==> config.mk <==
export PLATFORM = ihp-sg13g2
export DESIGN_NAME = mem_arbiter
export DESIGN_NICKNAME = d
export VERILOG_FILES = /design/src/rtl/mem_arbiter.sv
export SDC_FILE = /design/constraint.sdc
export NUM_CORES = 1
export LEC_CHECK = 0
export ABC_CLOCK_PERIOD_IN_PS = 1400
export BUFFER_PORTS_ARGS = -buffer_cell sg13g2_buf_2
export CORE_ASPECT_RATIO = 1.5
export CORE_MARGIN = 18
export CORE_UTILIZATION = 50
export CTS_BUF_LIST = sg13g2_buf_8
export CTS_CLUSTER_DIAMETER = 120
export DETAILED_ROUTE_END_ITERATION = 16
export HOLD_SLACK_MARGIN = 0.15
export PLACE_DENSITY = 0.83
export SLEW_MARGIN = 15
export SYNTH_ARGS = -nofsm -noshare
export SYNTH_HDL_FRONTEND = slang
export SYNTH_SLANG_ARGS = --single-unit
==> constraint.sdc <==
create_clock -name clock -period 1.4 [get_ports clock]
set_input_delay 0.14 -clock clock [delete_from_list [all_inputs] [get_ports clock]]
set_output_delay 0.14 -clock clock [all_outputs]
set_load 0.05 [all_outputs]
==> src/rtl/mem_arbiter.sv <==
// Two-client round-robin arbiter sharing one fixed-latency memory port.
// Each client holds a level req until a one-cycle done; reads return through per-side rdata regs.
module mem_arbiter #(
  parameter int MEM_LAT = 2
) (
  input  logic        clock,
  input  logic        reset,
  input  logic        core_req,
  input  logic        core_we,
  input  logic [31:0] core_addr,
  input  logic [3:0]  core_wrbits,
  input  logic [31:0] core_wdata,
  output logic [31:0] core_rdata,
  output logic        core_done,
  output logic        core_busy,
  input  logic        host_req,
  input  logic        host_we,
  input  logic [31:0] host_addr,
  input  logic [3:0]  host_wrbits,
  input  logic [31:0] host_wdata,
  output logic [31:0] host_rdata,
  output logic        host_done,
  output logic [31:0] mem_addr,
  output logic        mem_read,
  output logic        mem_write,
  output logic [3:0]  mem_wrbits,
  output logic [31:0] mem_wdata,
  input  logic [31:0] mem_rdata
);
  localparam int CW = $clog2(MEM_LAT + 1);

  typedef enum logic [1:0] {IDLE, ACCESS, RESP} state_t;

  state_t      state, state_nx;
  logic        own_host;
  logic        last_host;
  logic        lat_we;
  logic [31:0] lat_addr;
  logic [3:0]  lat_wrbits;
  logic [31:0] lat_wdata;
  logic [CW-1:0] cnt;
  logic        grant_core, grant_host;

  // On a tie the side that did not win last time gets the port.
  always_comb begin
    grant_core = 1'b0;
    grant_host = 1'b0;
    if (core_req && host_req) begin
      grant_core = last_host;
      grant_host = ~last_host;
    end else begin
      grant_core = core_req;
      grant_host = host_req;
    end
    state_nx = state;
    case (state)
      IDLE:    if (grant_core || grant_host) state_nx = ACCESS;
      ACCESS:  if (cnt == '0) state_nx = RESP;
      RESP:    state_nx = IDLE;
      default: state_nx = IDLE;
    endcase
  end

  always_ff @(posedge clock or negedge reset) begin
    if (!reset) begin
      state      <= IDLE;
      own_host   <= 1'b0;
      last_host  <= 1'b1;
      lat_we     <= 1'b0;
      lat_addr   <= '0;
      lat_wrbits <= '0;
      lat_wdata  <= '0;
      cnt        <= '0;
      core_rdata <= '0;
      host_rdata <= '0;
    end else begin
      state <= state_nx;
      case (state)
        IDLE: begin
          if (grant_core || grant_host) begin
            own_host   <= grant_host;
            last_host  <= grant_host;
            lat_we     <= grant_host ? host_we     : core_we;
            lat_addr   <= grant_host ? host_addr   : core_addr;
            lat_wrbits <= grant_host ? host_wrbits : core_wrbits;
            lat_wdata  <= grant_host ? host_wdata  : core_wdata;
            cnt        <= CW'(MEM_LAT - 1);
          end
        end
        ACCESS: begin
          // cnt parks at zero on the final access cycle rather than wrapping.
          if (cnt == '0) begin
            if (!lat_we) begin
              if (own_host) host_rdata <= mem_rdata;
              else          core_rdata <= mem_rdata;
            end
          end else begin
            cnt <= cnt - CW'(1);
          end
        end
        default: ;
      endcase
    end
  end

  assign mem_addr   = lat_addr;
  assign mem_wdata  = lat_wdata;
  assign mem_read   = (state == ACCESS) && !lat_we;
  assign mem_write  = (state == ACCESS) && lat_we;
  assign mem_wrbits = mem_write ? lat_wrbits : 4'b0000;
  assign core_done  = (state == RESP) && !own_host;
  assign host_done  = (state == RESP) && own_host;
  assign core_busy  = core_req & ~core_done;

endmodule

Word-level counts from Yosys, hierarchy flattened
Index checks and enable logic that the tools add are counted.

operators by class
  reduce and logical (&&, ||, !) cells = 16
  mux-type cells = 12
  eq/ne operators = 5
  bitwise gates (word level) = 5
  $add $sub $neg = 1

operators with widths
  kind                 number
  $mux 32              2
  $mux 4               2
  $pmux 2 s2           2
  $reduce_and 4->1     2
  $mux 2               3
  $ne 2x2->1 const B   3
  $logic_and 1x1->1    5
  $logic_not 2->1      2
  $not 1->1            4
  $reduce_and 2->1     2
  $mux 1               3
  $reduce_and 3->1     1
  $eq 2x1->1 const B   1
  $eq 2x2->1 const B   1
  $logic_not 1->1      2
  $reduce_bool 2->1    1
  $sub 2x1->2 const B  1
  $and 1x1->1          1
  $logic_or 1x1->1     1

word-level totals
  bits of input ports = 174
  output and inout port bits = 137
  register bits after elaboration = 139

Longest topological paths before layout
Gate-level depths: netlist (run 1).

  depth after elaboration = 5
  mapped depth = 7

Least setup slack after synthesis (run 1)
Ideal clock, no wire load.

  path type = flip-flop to output port
  start point = register state[0]
  end point = output port core_busy
  stages on the path, launching flop included = 4
  data required time = 1260 ps
  path slack = 71 ps
  buffers on the path = 1
  data arrival time = 1189 ps
  cells stage by stage = dfrbpq_1 -> buf_8 -> nor3_1 -> nor2b_1

on the way
  word-level cells in the longest chain between the ends = 4

RTL lines
  what                      RTL line  source
  start: declaration        34        state_t state, state_nx;
  start signal: assignment  77        state <= state_nx;
  $eq 2x2->1                111       assign core_done = (state == RESP) && !own_host;
  $logic_and 1x1->1         111
  named net core_done       14        output logic core_done,
  $not 1->1                 113       assign core_busy = core_req & ~core_done;
  $and 1x1->1               113
  end: declaration          15        output logic core_busy,

The timed path passes the listed nets, and every way through them passes these cells.

Final worst setup path (run 1)
  start point = register state[0]
  end point = register lat_wdata[3] (netlist: mem_wdata[3])

on the way
  word-level cells in the longest chain between the ends = 2

RTL lines
  what                               RTL line  source
  $logic_not 2->1                    78        case (state)
  $reduce_and 2->1 (no source line)  --
  end signal: assignment             86        lat_wdata <= grant_host ? host_wdata : core_wdata;
  end: declaration                   40        logic [31:0] lat_wdata;

Every way passes these cells.
A chain may end at the register's enable or synchronous reset.

==> results.md, run 1 <==
- The endpoint class of the critical path is a flop.
- The power per cell area is 1160 nW/um2.
- The die extent in y is 223 um.
- The number of levels in the clock H-tree is 5.
- By area the synthesized netlist is led by sg13g2_dfrbpq_1 (58%), sg13g2_nand4_1 (13%), sg13g2_mux2_1 (9.9%).
- Entering global routing, the biggest net connects 17 pins.
- In this run the remaining antenna-violating nets after routing total 0.
- The clock insertion delay at the later pin of the skew report is 0.31 ns.
- The critical path is of the flop to flop type.
- Summing all non-filler instances in the final layout gives an area of 19,200 um2.
- The category of the worst setup path launch point is a flop.
- The min-delay analysis places its worst path in the category input port to asynchronous set/reset pin.
- The flow ran to the end, but the final reports show violations.
- Row generation in the floorplan step produced 49 rows.
- The cell count after synthesis is 588.
- Counting along the longest clock path gives a buffer depth of 3.
- Setup repair after global routing could not meet its margin everywhere.
- The die covers 35,900 um2.
- After global routing the overflow that remains totals 0.
- The flow inserted 0 tap cells.
- For this run, the number of standard cells in the final layout without fillers is 1,203.
- The final worst-path cycle share is 97.6%.
- Once layout is complete, the utilization of the core stands at 83.3%.
- The wire-length estimate of the detail-placed layout is 27,100 um.
- The detailed-routed wire length on Metal3 is 18,700 um.
- The checks that failed: fanout limit.
- In this run the tool buffered the top-level ports with 310 buffer cells.
- The final weighted congestion in routability-driven placement is 0.600.
- Synthesis instantiated 22 different standard cells from the library.
- After detailed routing, the wire length on Metal2 is 20,800 um.
- Max-cap violations in this run came to 0.
- The peak supply drop is 20,000 uV.
- The setup violation total in the final timing report is 0.
- The signed area change from the synthesized netlist to the final layout is 64.0%.
- Across every metal layer, demand over resource in global routing totals 16.7%.
- The final route contains 8,149 vias.
- On the critical path the largest part of the delay comes from buffers and inverters.
- The fmax is 732 MHz.
- In the routed layout, each cell is associated on average with a via count of 6.77.
- The slew at the pin closest to its max-slew limit is 0.289 ns.
- For this design the top-level I/O count stands at 311.
- The floorplan step set the die width to 161 um.
- The worst relative slew slack is 88.5%.
- When the netlist entered floorplanning its net count stood at 762.
- The initial antenna violation count was 0.
- The post-placement setup slack is 0.0562 ns.
- The critical path starts at state[0].
- After detailed placement, the total cell area comes to 15,100 um2.
- The sum of internal, switching and leakage power is 22.3 mW.
- The critical-path cell with the highest stage delay is sg13g2_dlygate4sd3_1.
- The startpoint of the most critical register-to-register path is state[0].
- The root buffer selected by CTS is sg13g2_buf_8.
- The number of max-slew violations in the final report is 0.
- For this run, the leading register cell type out of synthesis is sg13g2_dfrbpq_1.
- The proportion of synthesized chip area in sequential cells is 58.2%.
- In this design, the critical path's most frequently occurring cell is sg13g2_buf_4.
- The number of buffers and inverters on the critical path is 4.
- The via count of the first global-routing pass was 8,083.
- The max-fanout violation count is 1.
- The floorplan core area is 23,000 um2.
- STA puts the critical path data required time at 1.57 ns.
- After layout, the worst setup slack is 0.0330 ns.
- The highest metal layer carrying signal wires in the routed design is Metal5.
- The number of optimization iterations in the first detailed-route pass is 5.
- For the final routed database, the setup TNS stands at 0 ns.
- The critical path goes through nor2_2, buf_2, buf_4, buf_4, nand4_1, nand3_1, dlygate4sd3_1.
- The clock slew seen by the registers of the worst setup and hold paths is 0.03 ns.
- In this run the worst path has a maximum fanout of 7.
- STA puts the critical path data arrival time at 1.54 ns.
- The share of cells above drive strength 1 is 34.0%.
- The count of inserted antenna diode cells is 0.
- The effective utilization at floorplan is 50.8%.
- The length of routed Metal4 wiring is 5600 um.
- The count of unresolved DRC violations after routing is 0.
- The final period demand of the worst path is 1.37 ns.
- The wire length of the first global-routing pass is 66,300 um.
- The total count of hold-check failures in the final report came to 0.
- After detailed routing, the total wire length is 45,300 um.
- The per-instance average area after synthesis is 19.9 um2.
- The number of DRC violations after detailed-routing iteration 0 is 745.
- The synthesized netlist occupies a cell area of 11,700 um2.
- Hold is met by 0.198 ns.
- The placed cell count is 969.
- The TritonCTS clock tree is done.
- The cell type contributing the most total cell area after synthesis is sg13g2_dfrbpq_1.
- In this design, the stage delay of the slowest critical-path cell is 0.38 ns.
- The post-synthesis sequential element count is 139.
- After detailed routing, the average wire length per cell comes to 37.7 um.
- For this run, the number of Yosys warnings is 1.
- In this run, CTS created clock tree buffers numbering 49.
- The clock net sink count is 139.
- The final layout net count is 1,368.
- The reported leakage power is 467 nW.
- The share of the synthesized area in the top cell type is 58.2%.
- The layout has 691 filler cells.
- The clock skew is 0.0151 ns.
worst reg2reg max path, stage delays in order, from the launching register on:
cell                  delay, ns
sg13g2_dfrbpq_2            0.21
sg13g2_nor2_2              0.08
sg13g2_buf_2               0.12
sg13g2_buf_4               0.13
sg13g2_buf_4               0.12
sg13g2_nand4_1             0.12
sg13g2_nand3_1             0.08
sg13g2_dlygate4sd3_1       0.38
report_power, final:
part           switching (mW)  total, mW  internal [mW]
Sequential              0.849       8.95           8.10
Clock                    1.36       3.94           2.58
Combinational            6.15       9.41           3.27
Total                    8.35       22.3           13.9
registers in the layout, indices dropped and copies added (netlist names):
register	count
cnt	2
mem_wdata	32
lat_wrbits	4
own_host	1
last_host	1
core_rdata	32
lat_we	1
host_rdata	32
mem_addr	32
state	2
metal layers:
layer / track usage (%) / vias up
Metal2: 42.0 / 3873
Metal1: - / 3572
Metal3: 23.3 / 682
Metal4: 3.71 / 22
Metal5: 0.216 / -
placed cells by master, fill, tap and decap left out:
cell                  count
sg13g2_buf_2            339
sg13g2_dlygate4sd3_1    170
sg13g2_nand4_1          139
sg13g2_dfrbpq_1         138
sg13g2_buf_1            105
sg13g2_o21ai_1           72
sg13g2_nand3_1           71
sg13g2_mux2_1            64
sg13g2_buf_8             54
sg13g2_inv_1             14
sg13g2_buf_4              7
sg13g2_and2_1             4
sg13g2_nor2_1             4
sg13g2_nand2_1            3
sg13g2_nand2b_2           2
sg13g2_nor2_2             2
sg13g2_nor3_1             2
sg13g2_nor2b_1            2
sg13g2_or2_1              2
sg13g2_nor4_2             1
sg13g2_nand2_2            1
sg13g2_or2_2              1
sg13g2_a221oi_1           1
sg13g2_a21oi_1            1
sg13g2_nand2b_1           1
sg13g2_and3_1             1
sg13g2_buf_16             1
sg13g2_dfrbpq_2           1
logic make-up (layout without fill, tap and decap cells):
family,Yosys count,count (layout),synth area share [%]
simple gates,236,236,20.5
flops,139,139,58.2
buf+inv,75,690,5.53
compound gates,74,74,5.79
mux,64,64,9.93
area by class of cell:
class	instances	area, um2	area share (%)
multi-input combinational	374	4250	22.2
clock buffer	49	1160	6.03
sequential	139	6810	35.5
clock inverter	11	59.9	0.312
inverter	3	16.3	0.0852
timing repair buffer	627	6880	35.9
path summary, 6_finish.rpt:
path,endpoint,slack (ns),cells after the start
max,mem_wdata[3],0.03,7
min,core_rdata[22],0.20,2
max reg2reg,mem_wdata[3],0.03,7
min reg2reg,cnt[1],0.32,1
max in group asynchronous,core_rdata[29],0.77,3
min in group clock,last_host,0.24,4
synthesized netlist by cell type (4+ instances only):
library cell     instances
sg13g2_nand4_1         139
sg13g2_nand3_1          71
sg13g2_dfrbpq_1        139
sg13g2_nor2_1            6
sg13g2_o21ai_1          72
sg13g2_buf_2            11
sg13g2_nand2_1           4
sg13g2_and2_1            4
sg13g2_buf_8             4
sg13g2_mux2_1           64
sg13g2_buf_1            54
what timing repair did:
action / CTS / global route
setup buffers: 0 / 4
hold buffers: 170 / 0
gates resized for setup: 1 / 16
endpoints found under the hold margin: 133 / 0
pin swaps: 0 / 5
setup endpoints to repair: 4 / 37
Note: power is estimated with default switching activity, not from simulation.
==> run 2: changes to the inputs <==
Settings changed: CORE_ASPECT_RATIO 1.5 to not set.
==> run 2 against run 1 <==
  * The flow still finishes with violations (fanout limit)
  * Cell area decreased by 0.32%
  * Power about the same
  * Sequential share of layout area increased by 0.11 points
  * Critical path depth decreased by 1
  * Register-to-register slack improved by 0.04 ns
  * Combinational power decreased by 1%
  * Count of clock-buffer cells in the layout unchanged
  * Critical endpoint is now mem_wdata[14]
  * Largest cell class unchanged
  * Highest routed layer unchanged
  * Clock power increased by 3%
  * Non-clock buffer count decreased by 4
  * Wire length increased by 5.4%
==> results.md, run 2 (synthesized netlist as in run 1, its figures left out) <==
- The final-layout fill cell count is 694 (+0.43%).
- The part of the total power dissipated in the clock network is 18.1% (+0.4 points).
- The worst relative slew slack came to 87.9% (-0.62 points).
- The reported leakage power is 477 nW (+2.0%).
- The sum of internal, switching and leakage power came to 22.3 mW (about the same).
- The reported net switching power is 8.53 mW (+2.1%).
- The CTS buffer count is 49 (unchanged).
- The total routing usage reported by global routing came to 17.5% (+0.80 points).
- The initial antenna violation count is 0 (unchanged).
- The share of cells above drive strength 1 is 32.9% (-1.1 points).
- The detailed-routed wire length on Metal3 came to 18,700 um (+0.26%).
- The setup violation total in the final timing report came to 0 (unchanged).
- The via count of the first global-routing pass is 8,202 (+1.5%).
- The clock skew is 0.0148 ns (-0.000282 ns).
- The flow ran to the end, but the final reports show violations.
- The setup TNS after final layout is 0 ns (unchanged).
- The count of inserted antenna diode cells is 0 (unchanged).
- The switching share of power came to 38.2% (+0.79 points).
- The count of unresolved DRC violations after routing is 0 (unchanged).
- The critical-path cell with the highest stage delay is sg13g2_dlygate4sd3_1.
- The final worst-path cycle share is 94.9% (-2.8 points).
- The total length of routed wires was 47,700 um (+5.4%).
- The die extent in y is 189 um (-15%).
- The global route total overflow is 0 (unchanged).
- The number of max-slew violations in the final report came to 0 (unchanged).
- The horizontal extent of the die is 189 um (+17%).
- The critical path in this run is classified as flop to flop.
- The endpoint class of the critical path is a flop.
- The share of power burned in combinational logic is 41.6% (-0.6 points).
- Setup repair after global routing left no endpoint under its margin.
- The max-fanout violation count is 1 (unchanged).
- The final layout net count is 1,364 (-0.29%).
- The fmax is 753 MHz (+2.9%).
- The wire length the detailed router placed on Metal2 is 21,600 um (+3.8%).
- The number of levels in the clock H-tree came to 5 (unchanged).
- The length of routed Metal4 wiring came to 7250 um (+29%).
- The peak supply drop is 17,300 uV (-13%).
- The startpoint of the most critical register-to-register path is state[0].
- The number of post-CTS setup repair buffers was 0 (unchanged).
- The leading cell type in the layout, fill and taps excluded is sg13g2_buf_2.
- The clock net sink count is 139 (unchanged).
- The category of the worst setup path launch point is a flop.
- The placed wire-length estimate after detailed placement is 26,700 um (-1.5%).
- The vias per cell is 7.03 (+3.7%).
- The internal reg-to-reg setup slack is 0.07 ns (+0.04 ns).
- The floorplan core area is 23,100 um2 (+0.23%).
- The number of violations of the max-capacitance limit was 0 (unchanged).
- The number of DRC violations after detailed-routing iteration 0 is 1,091 (+46%).
- The sequential group share of total power came to 40.3% (+0.2 points).
- The total number of placement rows is 40 (-18%).
- The final reports fail on fanout limit.
- The final period demand of the worst path is 1.33 ns (-0.0390 ns).
- From synthesis to final layout, the design area changed by 63.5%.
- The clock tree buffer depth came to 3 (unchanged).
- The endpoint identified for the worst register-to-register timing path is mem_wdata[14].
- The effective utilization at floorplan is 50.7% (-0.12 points).
- The clock slew seen by the registers of the worst setup and hold paths is 0.03 ns (about the same).
- The total count of hold-check failures in the final report is 0 (unchanged).
- The power per cell area was 1170 nW/um2 (+0.36%).
- The floorplan die area was 35,700 um2 (-0.63%).
- The clock insertion delay at the later pin of the skew report is 0.31 ns (about the same).
- The number of nets still failing antenna checks after routing came to 0 (unchanged).
- In the layout the commonest cells are sg13g2_buf_2 (331), sg13g2_dlygate4sd3_1 (171), sg13g2_nand4_1 (139).
- The arrival time of the worst setup path came to 1.50 ns (-0.04 ns).
- The maximum fanout along the worst path is 8 (+1).
- The wire length of the first global-routing pass was 68,300 um (+3.1%).
- The final weighted congestion in routability-driven placement came to 0.619 (+3.2%).
- Traced cell by cell, the critical path runs through nor2_2, buf_8, buf_1, nand4_1, nand3_1, dlygate4sd3_1.
- The internal power is 13.8 mW (-1.2%).
- The cell count of the worst reg-to-reg path is 6 (-1).
- The count of buffers inserted at the top-level ports is 310 (unchanged).
- The number of vias after detailed routing was 8,423 (+3.4%).
- The number of top-level design ports came to 311 (unchanged).
- The tap cell count is 0 (unchanged).
- The number of optimization iterations in the first detailed-route pass is 5 (unchanged).
- The detail-routed net length per standard cell is 39.8 um (+5.7%).
- TritonCTS built the clock tree.
- The pin count of the biggest net entering global routing is 17 (unchanged).
- The slew at the pin closest to its max-slew limit is 0.304 ns (+0.0156 ns).
- The type of the tightest min-delay check is input port to asynchronous set/reset pin.
- The data required time at the worst endpoint is 1.58 ns (about the same).
- The delay of the slowest critical-path stage is 0.38 ns (about the same).
- The root buffer selected by CTS is sg13g2_buf_8.
[run 2: per-stage QoR]
stage	util (%)	hold slack [ns]	cell area (um2)	std cells	setup slack [ns]
after floorplan	-	0.237	11700	588	0.0714
after global placement	65.3	0.298	15100	968	0.242
after detailed placement	65.3	0.306	15100	968	0.210
after CTS	82.7	0.212	19100	1199	0.0112
after global routing	82.8	0.217	19100	1199	0.0138
final	82.8	0.215	19100	1199	0.0720
[run 2: repair_timing]
item / in CTS / in global routing
hold buffers: 171 / 0
hold endpoints to repair: 133 / 0
setup endpoints to repair: 0 / 9
gates resized for setup: 0 / 9
[run 2: per-layer routing]
layer   part of all wire (%)  GRT usage (%)  vias to the layer above
Metal5                  0.48          0.117                        -
Metal3                    39           23.3                      808
Metal4                    15           6.42                       33
Metal2                    45           43.3                     4012
Metal1                     -              -                     3570
[run 2: worst max path at each step]
stage | start | endpoint | cells past startpoint
2_1_floorplan | state[0] | core_busy | 3
3_3_place_gp | state[0] | host_rdata[19] | 5
3_5_place_dp | state[0] | host_rdata[19] | 5
4_1_cts | state[1] | mem_wrbits[1] | 4
5_1_grt | state[0] | mem_wdata[6] | 7
6_report | state[0] | mem_wdata[14] | 6
[run 2: critical path, delay by kind of cell, from the launching register on]
| family | cells | cell delay, ns |
|---|---|---|
| buffers and inverters | 3 | 0.63 |
| AND/OR/NAND/NOR | 3 | 0.37 |
| flip-flops | 1 | 0.21 |
[run 2: power groups by stage]
stage	Sequential, mW	Combinational (mW)	Clock [mW]
detailed placement	8.87	8.34	0
global route	9.09	9.68	4.23
floorplan	11.6	2.81	0
finish	8.98	9.28	4.05
CTS	8.87	8.75	3.91
global placement	8.82	8.18	0
[run 2: cell type report]
cell class	instances	area (um2)	area share [%]
Clock buffer	49	1160	6.05
Clock inverter	11	59.9	0.313
Inverter	3	16.3	0.0854
Multi-Input combinational cell	374	4240	22.2
Sequential cell	139	6810	35.6
Timing Repair Buffer	623	6830	35.7
==> run 3: changes to the inputs <==
Settings changed: ABC_AREA set to 1, PLACE_DENSITY 0.83 to 0.82.
==> run 3 against run 2 <==
  * The run still ends with fanout limit unresolved
  * Fmax down 2.9%
  * Worst setup slack worse by 0.039 ns
  * Synthesized cell count up 15%
  * Cell area down 2.2%
  * Sequential share of layout area up 0.82 points
  * Via count down 3.3%
  * Largest power group is now registers
  * Global-route usage down 2.1 points
  * Sequential power down 0.4%
  * Die area up 1.3%
==> results.md, run 3 <==
- The data required time at the worst endpoint is 1.59 ns (about the same).
- By area the synthesized netlist is led by sg13g2_dfrbpq_1 (57%), sg13g2_nand3_1 (11%), sg13g2_nand2_1 (8.9%).
- The die extent in y is 190 um (+0.67%).
- The arrival time of the worst setup path is 1.55 ns (+0.05 ns).
- The signal on the critical path passes through inv_8, nand2_1, nor2_2, buf_2, buf_2, nand3_1, nand3_1, dlygate4sd3_1.
- The total length of routed wires was 42,600 um (-11%).
- The buffering stage count on the worst path with inverters included is 4 (+1).
- The per-instance average area after synthesis is 17.5 um2 (-12%).
- The number of warnings printed during yosys synthesis was 1 (unchanged).
- The initial antenna violation count was 0 (unchanged).
- The total routing usage reported by global routing came to 15.4% (-2.1 points).
- The type of the tightest min-delay check is input port to flop.
- The post-placement setup slack is 0.237 ns (+0.0274 ns).
- The final period demand of the worst path is 1.37 ns (+0.0391 ns).
- The final weighted congestion in routability-driven placement came to 0.612 (-1.2%).
- The cell area after placement is 14,600 um2 (-3.0%).
- The share of cells above drive strength 1 is 31.0% (-1.9 points).
- The number of levels in the clock H-tree came to 5 (unchanged).
- The flow ran to the end, but the final reports show violations.
- The post-synthesis sequential element count is 139 (unchanged).
- The fmax is 731 MHz (-2.9%).
- The final-layout fill cell count is 782 (+13%).
- The count of inserted antenna diode cells was 0 (unchanged).
- The final cell area excluding filler cells is 18,700 um2 (-2.2%).
- The horizontal extent of the die was 190 um (+0.67%).
- The hold slack came to 0.224 ns (+0.00913 ns).
- The wire length of the first global-routing pass is 62,100 um (-9.2%).
- The number of vias after detailed routing is 8,146 (-3.3%).
- The critical path in this run is classified as flop to flop.
- The delay of the slowest critical-path stage is 0.37 ns (about the same).
- The final worst-path cycle share was 97.6% (+2.8 points).
- The peak supply drop is 14,900 uV (-14%).
- The floorplan core area was 23,200 um2 (+0.63%).
- By instance count, the leading cell after synthesis is sg13g2_nand2_1.
- The cell type contributing the most total cell area after synthesis is sg13g2_dfrbpq_1.
- The global route total overflow is 0 (unchanged).
- The leading cell type in the layout, fill and taps excluded is sg13g2_buf_2.
- The vias per cell is 6.37 (-9.3%).
- The clock tree buffer depth is 3 (unchanged).
- The signed area change from the synthesized netlist to the final layout is 57.3%.
- The endpoint class of the critical path is a flop.
- The clock net sink count was 139 (unchanged).
- The cell family contributing the most delay on the critical path is buffers and inverters.
- Counting instances in the post-synthesis netlist gives the leading cell types as sg13g2_nand2_1 (145), sg13g2_dfrbpq_1 (139), sg13g2_nand3_1 (138).
- The count of buffers inserted at the top-level ports is 310 (unchanged).
- The root buffer selected by CTS is sg13g2_buf_8.
- The maximum fanout along the worst path came to 7 (-1).
- The effective utilization at floorplan is 51.2% (+0.52 points).
- The placed wire-length estimate after detailed placement was 25,200 um (-5.5%).
- The power per cell area is 1170 nW/um2 (about the same).
- The final layout net count came to 1,444 (+5.9%).
- The synthesized cell area is 11,900 um2 (+1.7%).
- The clock insertion delay at the later pin of the skew report is 0.31 ns (about the same).
- The proportion of synthesized chip area in sequential cells is 57.3% (-0.95 points).
- The cell count after synthesis came to 678 (+15%).
- The most instantiated flip-flop cell in the synthesis netlist is sg13g2_dfrbpq_1.
- The tap cell count came to 0 (unchanged).
- The detail-routed net length per standard cell is 33.3 um (-16%).
- The setup violation total in the final timing report is 0 (unchanged).
- On the critical path, the stage with the largest delay is an instance of sg13g2_dlygate4sd3_1.
- The number of optimization iterations in the first detailed-route pass is 5 (unchanged).
- The number of DRC violations after detailed-routing iteration 0 is 932 (-15%).
- The number of top-level design ports is 311 (unchanged).
- In the layout the commonest cells are sg13g2_buf_2 (328), sg13g2_dlygate4sd3_1 (170), sg13g2_nand2_1 (144).
- The worst relative slew slack is 90.1% (+2.3 points).
- The total count of hold-check failures in the final report is 0 (unchanged).
- The slew at the pin closest to its max-slew limit is 0.247 ns (-0.0568 ns).
- The clock slew seen by the registers of the worst setup and hold paths is 0.03 ns (about the same).
- The share of the synthesized area in the top cell type is 57.3% (-0.95 points).
- The checks that failed: fanout limit.
- The max-fanout violation count is 1 (unchanged).
- The number of nets still failing antenna checks after routing is 0 (unchanged).
- The total number of placement rows came to 40 (unchanged).
- The pin count of the biggest net entering global routing is 17 (unchanged).
- The sum of internal, switching and leakage power is 21.8 mW (-2.3%).
- The number of violations of the max-capacitance limit is 0 (unchanged).
- The TritonCTS clock tree is done.
- The number of max-slew violations in the final report is 0 (unchanged).
- The detailed-routed wire length on Metal3 is 17,500 um (-6.5%).
- The distinct cell type count after synthesis was 20 (-9.1%).
- The floorplan die area was 36,200 um2 (+1.3%).
- The clock skew came to 0.00964 ns (-0.00519 ns).
- The count of unresolved DRC violations after routing is 0 (unchanged).
- The reported leakage power is 494 nW (+3.7%).
- The wire length the detailed router placed on Metal2 was 20,400 um (-5.3%).
- The net count after synthesis was 852 (+12%).
- The CTS buffer count came to 49 (unchanged).
- The setup slack of the critical path after layout is 0.0329 ns (-0.0391 ns).
- The length of routed Metal4 wiring is 4620 um (-36%).
- The via count of the first global-routing pass is 7,927 (-3.4%).
- The category of the worst setup path launch point is a flop.
## run 3: layout make-up
class | count | area [um2] | area share, %
sequential | 139 | 6810 | 36.5
timing repair buffer | 602 | 6580 | 35.2
clock inverter | 11 | 59.9 | 0.320
inverter | 41 | 243 | 1.30
multi-input combinational | 437 | 3840 | 20.5
clock buffer | 49 | 1160 | 6.18
## run 3: cell families (layout without fill, tap and decap cells)
family | after synthesis | in the layout | share of synthesized area (%)
AOI/OAI and AO/OA | 67 | 67 | 5.11
buffers and inverters | 102 | 703 | 10.5
DFF | 139 | 139 | 57.3
and+or+nand+nor | 370 | 370 | 27.1
## run 3: worst paths after layout
check | startpoint | endpoint | slack, ns | cells past startpoint
max | state[1] | mem_addr[29] | 0.03 | 8
min | host_req | own_host | 0.22 | 4
max reg2reg | state[1] | mem_addr[29] | 0.03 | 8
min reg2reg | cnt[1] | cnt[1] | 0.28 | 2
max in group asynchronous | reset | core_rdata[11] | 0.40 | 5
min in group asynchronous | reset | last_host | 0.48 | 2
## run 3: metal layers
layer | share of wire, % | vias to the layer above | track usage (%)
Metal1 | - | 3648 | -
Metal2 | 48 | 3859 | 39.5
Metal3 | 41 | 624 | 21.7
Metal4 | 11 | 15 | 2.78
Metal5 | 0.092 | - | 0
## run 3: stage by stage
stage	std cells	TNS (ns)	util [%]
6_report	1279	0	80.5
5_1_grt	1279	-0.00139	80.5
3_3_place_gp	1045	0	62.9
2_1_floorplan	678	0	-
4_1_cts	1278	0	80.2
3_5_place_dp	1047	0	62.9
## run 3: tightest hold or removal path, stage by stage
cell            delay, ns
sg13g2_buf_2         0.09
sg13g2_nand2_2       0.06
sg13g2_buf_2         0.13
sg13g2_o21ai_1       0.06
## run 3: timing repair
action                                  4_1_cts  5_1_grt
endpoints found under the setup margin        0       12
endpoints found under the hold margin       135        0
hold buffers                                171        0
setup buffers                                 0        1
resized for setup                             0       23
## run 3: where the power goes
part	switching (mW)	total, mW	internal (mW)
combinational	6.10	8.92	2.81
clock	1.36	3.94	2.58
sequential	0.808	8.94	8.13
